$ cat src/rtl/gpr_wport_arbiter_if.sv
// GPR write-port sharing bus: three producer request channels plus the registered GPR write.
interface gpr_wport_arbiter_if;
  logic        p0_we;
  logic [4:0]  p0_a3;
  logic [31:0] p0_wd;
  logic        p0_stall;
  logic        p1_valid;
  logic [4:0]  p1_a3;
  logic [31:0] p1_wd;
  logic        p1_ready;
  logic        p2_valid;
  logic [4:0]  p2_a3;
  logic [31:0] p2_wd;
  logic        p2_ready;
  logic        gpr_we;
  logic [4:0]  gpr_a3;
  logic [31:0] gpr_wd;
  logic [1:0]  grant_id;

  modport master (
    output p0_we, p0_a3, p0_wd, p1_valid, p1_a3, p1_wd, p2_valid, p2_a3, p2_wd,
    input  p0_stall, p1_ready, p2_ready, gpr_we, gpr_a3, gpr_wd, grant_id
  );
  modport slave (
    input  p0_we, p0_a3, p0_wd, p1_valid, p1_a3, p1_wd, p2_valid, p2_a3, p2_wd,
    output p0_stall, p1_ready, p2_ready, gpr_we, gpr_a3, gpr_wd, grant_id
  );
endinterface

$ cat src/rtl/gpr_wport_arbiter.sv
// Single GPR write port shared by pipeline (fixed priority) and two side producers
// (round-robin), with a starvation counter that forces side-producer service.
module gpr_wport_arbiter #(
  parameter int unsigned STARVE_LIMIT = 4
) (
  input  logic clk,
  input  logic clr,
  gpr_wport_arbiter_if.slave bus
);
  localparam logic [1:0] G_P0 = 2'd0, G_P1 = 2'd1, G_P2 = 2'd2, G_NONE = 2'd3;
  localparam logic [3:0] LIMIT = 4'(STARVE_LIMIT);

  logic [3:0]  starve_q, starve_d;
  logic        rr_q, rr_d;          // 0: prefer p1, 1: prefer p2
  logic        gpr_we_q, gpr_we_d;
  logic [4:0]  gpr_a3_q, gpr_a3_d;
  logic [31:0] gpr_wd_q, gpr_wd_d;
  logic [1:0]  grant_q, grant_d;

  logic        r_side, forced;
  logic [1:0]  rr_pick, win;
  logic [4:0]  win_a3;
  logic [31:0] win_wd;

  always_comb begin
    r_side = bus.p1_valid | bus.p2_valid;
    if (bus.p1_valid && bus.p2_valid) rr_pick = rr_q ? G_P2 : G_P1;
    else if (bus.p1_valid)            rr_pick = G_P1;
    else if (bus.p2_valid)            rr_pick = G_P2;
    else                              rr_pick = G_NONE;
    forced = (starve_q == LIMIT) && r_side;

    if (clr)            win = G_NONE;
    else if (forced)    win = rr_pick;
    else if (bus.p0_we) win = G_P0;
    else                win = rr_pick;

    case (win)
      G_P0:    begin win_a3 = bus.p0_a3; win_wd = bus.p0_wd; end
      G_P1:    begin win_a3 = bus.p1_a3; win_wd = bus.p1_wd; end
      G_P2:    begin win_a3 = bus.p2_a3; win_wd = bus.p2_wd; end
      default: begin win_a3 = gpr_a3_q;  win_wd = gpr_wd_q;  end
    endcase

    // Counter only advances while a side producer is actually being denied by p0.
    starve_d = starve_q;
    if (!r_side || win == G_P1 || win == G_P2) starve_d = '0;
    else if (win == G_P0 && starve_q < LIMIT)  starve_d = starve_q + 4'd1;

    rr_d = rr_q;
    if (win == G_P1)      rr_d = 1'b1;
    else if (win == G_P2) rr_d = 1'b0;

    gpr_we_d = (win != G_NONE) && (win_a3 != 5'd0);
    gpr_a3_d = win_a3;
    gpr_wd_d = win_wd;
    grant_d  = win;
  end

  assign bus.p0_stall = bus.p0_we && (win != G_P0) && !clr;
  assign bus.p1_ready = (win == G_P1);
  assign bus.p2_ready = (win == G_P2);
  assign bus.gpr_we   = gpr_we_q;
  assign bus.gpr_a3   = gpr_a3_q;
  assign bus.gpr_wd   = gpr_wd_q;
  assign bus.grant_id = grant_q;

  always_ff @(posedge clk) begin
    if (clr) begin
      starve_q <= '0;
      rr_q     <= 1'b0;
      gpr_we_q <= 1'b0;
      gpr_a3_q <= '0;
      gpr_wd_q <= '0;
      grant_q  <= G_NONE;
    end else begin
      starve_q <= starve_d;
      rr_q     <= rr_d;
      gpr_we_q <= gpr_we_d;
      gpr_a3_q <= gpr_a3_d;
      gpr_wd_q <= gpr_wd_d;
      grant_q  <= grant_d;
    end
  end
endmodule

$ cat src/flat_wrapper.sv
// flat-port wrapper written by rule: the top's interface ports become plain ports
module gpr_wport_arbiter_flat 
#(
  parameter int unsigned STARVE_LIMIT = 4
)
  (clk, clr, bus_p0_we, bus_p0_a3, bus_p0_wd, bus_p1_valid, bus_p1_a3, bus_p1_wd, bus_p2_valid, bus_p2_a3, bus_p2_wd, bus_p0_stall, bus_p1_ready, bus_p2_ready, bus_gpr_we, bus_gpr_a3, bus_gpr_wd, bus_grant_id);
  gpr_wport_arbiter_if bus_i ();
  input  logic clk;
  input  logic clr;
  input wire logic [$bits(bus_i.p0_we)-1:0] bus_p0_we;
  input wire logic [$bits(bus_i.p0_a3)-1:0] bus_p0_a3;
  input wire logic [$bits(bus_i.p0_wd)-1:0] bus_p0_wd;
  input wire logic [$bits(bus_i.p1_valid)-1:0] bus_p1_valid;
  input wire logic [$bits(bus_i.p1_a3)-1:0] bus_p1_a3;
  input wire logic [$bits(bus_i.p1_wd)-1:0] bus_p1_wd;
  input wire logic [$bits(bus_i.p2_valid)-1:0] bus_p2_valid;
  input wire logic [$bits(bus_i.p2_a3)-1:0] bus_p2_a3;
  input wire logic [$bits(bus_i.p2_wd)-1:0] bus_p2_wd;
  output wire logic [$bits(bus_i.p0_stall)-1:0] bus_p0_stall;
  output wire logic [$bits(bus_i.p1_ready)-1:0] bus_p1_ready;
  output wire logic [$bits(bus_i.p2_ready)-1:0] bus_p2_ready;
  output wire logic [$bits(bus_i.gpr_we)-1:0] bus_gpr_we;
  output wire logic [$bits(bus_i.gpr_a3)-1:0] bus_gpr_a3;
  output wire logic [$bits(bus_i.gpr_wd)-1:0] bus_gpr_wd;
  output wire logic [$bits(bus_i.grant_id)-1:0] bus_grant_id;
  assign bus_i.p0_we = bus_p0_we;
  assign bus_i.p0_a3 = bus_p0_a3;
  assign bus_i.p0_wd = bus_p0_wd;
  assign bus_i.p1_valid = bus_p1_valid;
  assign bus_i.p1_a3 = bus_p1_a3;
  assign bus_i.p1_wd = bus_p1_wd;
  assign bus_i.p2_valid = bus_p2_valid;
  assign bus_i.p2_a3 = bus_p2_a3;
  assign bus_i.p2_wd = bus_p2_wd;
  assign bus_p0_stall = bus_i.p0_stall;
  assign bus_p1_ready = bus_i.p1_ready;
  assign bus_p2_ready = bus_i.p2_ready;
  assign bus_gpr_we = bus_i.gpr_we;
  assign bus_gpr_a3 = bus_i.gpr_a3;
  assign bus_gpr_wd = bus_i.gpr_wd;
  assign bus_grant_id = bus_i.grant_id;
  gpr_wport_arbiter #(.STARVE_LIMIT(STARVE_LIMIT)) u_core (.clk(clk), .clr(clr), .bus(bus_i));
endmodule
$ cat config.mk
export PLATFORM = ihp-sg13g2
export DESIGN_NAME = gpr_wport_arbiter_flat
export DESIGN_NICKNAME = d
export VERILOG_FILES = /design/src/rtl/gpr_wport_arbiter_if.sv /design/src/rtl/gpr_wport_arbiter.sv /design/src/flat_wrapper.sv
export SDC_FILE = /design/constraint.sdc
export NUM_CORES = 1
export LEC_CHECK = 0
export ABC_AREA = 1
export ABC_CLOCK_PERIOD_IN_PS = 1820
export BUFFER_PORTS_ARGS = -buffer_cell sg13g2_buf_2
export CELL_PAD_IN_SITES_DETAIL_PLACEMENT = 0
export CELL_PAD_IN_SITES_GLOBAL_PLACEMENT = 2
export CORE_ASPECT_RATIO = 2
export CORE_MARGIN = 24
export CORE_UTILIZATION = 29
export DETAILED_ROUTE_END_ITERATION = 16
export PLACE_DENSITY = 0.91
export RECOVER_POWER = 100
export SLEW_MARGIN = 20
export SYNTH_ARGS = -nofsm -noshare
export SYNTH_HDL_FRONTEND = slang
export SYNTH_SLANG_ARGS = --single-unit
$ cat constraint.sdc
create_clock -name clk -period 1.82 [get_ports clk]
set_input_delay 0.273 -clock clk [delete_from_list [all_inputs] [get_ports clk]]
set_output_delay 0.273 -clock clk [all_outputs]
set_load 0.1 [all_outputs]
==> results.tsv <==
stage	metric	value	unit
placed_design	routability cong.	0.5777	
critical_path	worst path cell trace	nor2_1, nand3_1, nand2_2, nand4_1, inv_4, buf_8, buf_8, buf_8	
pwr	Logic pwr share	22.8	%
final_layout	NumNets Final	624	
placed_design	post-place instance area	0.006320	sq mm
sta	Worst-Margin Slew	0.4741	ns
clock_tree	Clock transition at path regs	0.03	ns
clock_tree	CTS HTree Levels	3	
sta	final slew viol count	0	
sta	slew margin rel.	81.09	%
sta	max-fanout violation count	0	
critical_path	Max FO, Critical Path	8	
sta	TNS Setup	0	ns
final_layout	# diodes	0	
critical_path	Crit path arrival time	1.37	ns
worst_hold_path	hold path cells	2	
pwr	Flop pwr share	54.1	%
pwr	Switching Fraction	27.58	%
pwr	leakage power	0.5774	uW
final_layout	Area growth syn-to-layout	41.65	%
critical_path	crit-path max cell delay	0.30	ns
clock_tree	post-CTS setup buffer count	0	
clock_tree	CTS sink count	45	
clock_tree	CTS buffer count	9	
sta	final hold violation count	0	
route	DRC	0	
yosys	Yosys warnings	1	
critical_path	CP Depth	8	
yosys	FF+latch count, synth	45	
critical_path	Crit Path Class	reg2out	
clock_tree	TritonCTS clock tree	built	
sta	fin crit share	90.30	%
placed_design	Detailed Place HPWL	13650	um
global_route	gr usage total	7.046	%
pwr	Net Switching	745.7	uW
yosys	Post-Syn Instances	284	
route	DRT antenna net count	0	
route	Routed WL	15680	um
pwr	Clock power frac	23.2	%
yosys	cell area after synthesis	0.004518	sq mm
final_layout	final instance count without filler cells	509	
route	Highest Signal Layer	Metal4	
yosys	Yosys top cell by area	dfrbpq_1	
yosys	Synth top area share	48.81	%
critical_path	CP Data Required Time	1.55	ns
clock_tree	hold buffer count at cts	0	
final_layout	commonest non-fill, non-tap cells in the layout	buf_2 (115), buf_1 (71), a21oi_1 (70)	
global_route	largest net degree at the start of global routing	9	
critical_path	R2R cell count	10	
worst_hold_path	HP Class	reg2reg	
route	drt pass-1 iters	4	
final_layout	layout cell share with drive strength beyond 1	27.90	%
route	Metal2 WL	8849	um
pwr	internal power	1957	uW
sta	Max Clk Rate	0.6085	GHz
clock_tree	root buf cell	buf_8	
critical_path	worst setup path startpoint	u_core.starve_q[1]$_SDFFE_PP0P_	
route	Starting DRT DRC Count	198	
die	Tap Cells	0	
critical_path	Worst Path Buf+Inv	4	
yosys	dominant cells by area after synthesis	dfrbpq_1 (49%), a21oi_1 (13%), a22oi_1 (7.7%)	
sta	Final Setup Violations	0	
global_route	Overflow after GRT	0	
route	DR WL/cell	30.80	um
sta	Final min period	1.643	ns
route	WL Metal3	6316	um
critical_path	reg2reg start	u_core.starve_q[1]$_SDFFE_PP0P_	
route	routed wl Metal4	513	um
die	Die ar.	0.03059	sq mm
yosys	Distinct cells, synth	24	
global_route	number of global-route vias before repair	2919	
status	status	completed	
global_route	initial antenna violation count	0	
sta	unrepaired setup endpoints after global routing	no	
clock_tree	clock buffer depth	2	
pwr	Max VDD drop	3319	uV
placed_design	Placed Cells	497	
run	Max-Cap Viols	0	
final_layout	most common cell after layout, fill and taps aside	buf_2	
critical_path	Top Family by Delay on Critical Path	simple AND/OR/NAND/NOR gates	
clock_tree	# resized after CTS	0	
die	Initial Util	29.58	%
clock_tree	worst skew pair latency	0.18	ns
critical_path	CP startpoint kind	flip-flop	
die	row count	46	
die	placeable core area	0.01527	sq mm
final_layout	fillers	1023	
die	die span in x	136.3	um
route	via count	2765	
yosys	post-synthesis sequential area ratio	48.81	%
die	IO Count	159	
global_route	global-route wire length before repair	22340	um
placed_design	PortBufs	158	
route	vias per cell	5.432	
worst_hold_path	min-delay src	u_core.starve_q[3]$_SDFFE_PP0P_	
critical_path	Crit path top cell by count	buf_8	
critical_path	crit end category	output pin	
final_layout	design area	0.006399	sq mm
yosys	syn avg cell area	15.91	sq um
critical_path	Slowest-stage cell, CP	nand4_1	
sta	Hold Slack	0.3002	ns
sta	final setup skew	0.003444	ns
critical_path	register-to-register setup slack	0.22	ns
pwr	Pwr Density	422.5	mW/mm^2
die	Die Y	224.5	um
[sequential cells by signal (all words and copies together) (netlist names)]
signal               count
u_core.bus.gpr_a3        5
u_core.bus.gpr_wd       32
u_core.bus.gpr_we        1
u_core.bus.grant_id      2
u_core.rr_q              1
u_core.starve_q          4
[per-layer routing]
metal | up-vias | track usage, %
Metal1 | 1457 | -
Metal3 | 55 | 9.714
Metal4 | 0 | 0.2348
Metal5 | - | 0
Metal2 | 1253 | 19.15
[area by class of cell]
| cell class | instances | area, sq um | share of cell area, % |
|---|---|---|---|
| tie | 45 | 326.6 | 5.103 |
| timing repair buffer | 190 | 1675 | 26.17 |
| clock buffer | 9 | 212.3 | 3.317 |
| sequential | 45 | 2205 | 34.45 |
| multi-input combinational | 201 | 1860 | 29.06 |
| inverter | 16 | 105.2 | 1.644 |
| clock inverter | 3 | 16.33 | 0.2552 |
[cell families after synthesis]
kind of cell / synth area share, %
other: 0.1607
AND/OR/NAND/NOR: 11.85
XOR/XNOR: 0.3214
buffers and inverters: 8.918
AO/OA/AOI/OAI: 29.94
flip-flops: 48.81
[path summary, 6_finish.rpt]
| check | end |
|---|---|
| worst min-delay path | u_core.starve_q[3]$_SDFFE_PP0P_ |
| worst max register to register | u_core.bus.gpr_wd[14]$_SDFFE_PP0P_ |
| worst max-delay path | bus_p1_ready |
| worst min register to register | u_core.starve_q[3]$_SDFFE_PP0P_ |
[power by group through the flow]
stage / registers (uW) / logic (uW) / clock network [uW]
floorplan: 1740 / 173 / 0
global placement: 1470 / 643 / 0
detailed placement: 1470 / 645 / 0
CTS: 1460 / 646 / 647
global route: 1470 / 662 / 687
finish: 1460 / 616 / 626
[metrics by stage]
stage / total power (uW) / worst slack (ns) / util, %
2_1_floorplan: 1908 / 0.4370 / -
3_3_place_gp: 2116 / 0.1831 / 41.38
3_5_place_dp: 2119 / 0.1545 / 41.38
4_1_cts: 2756 / 0.1516 / 42.87
5_1_grt: 2815 / 0.02743 / 41.90
6_report: 2704 / 0.1765 / 41.90
[tightest hold or removal path, stage by stage, from the launching register on]
cell and delay [ns]:
dfrbpq_1 0.18, inv_1 0.04, nor2_1 0.04
[Yosys cell counts, drive strengths merged]
library cell	instances
nor3	1
dfrbpq	45
and3	1
o21ai	34
a22oi	32
nor2	15
nor2b	10
nand3	11
nand4	2
xnor2	1
tiehi	1
a21oi	72
nand2	22
inv	16
buf	21
Note: power is estimated with default switching activity, not from simulation.
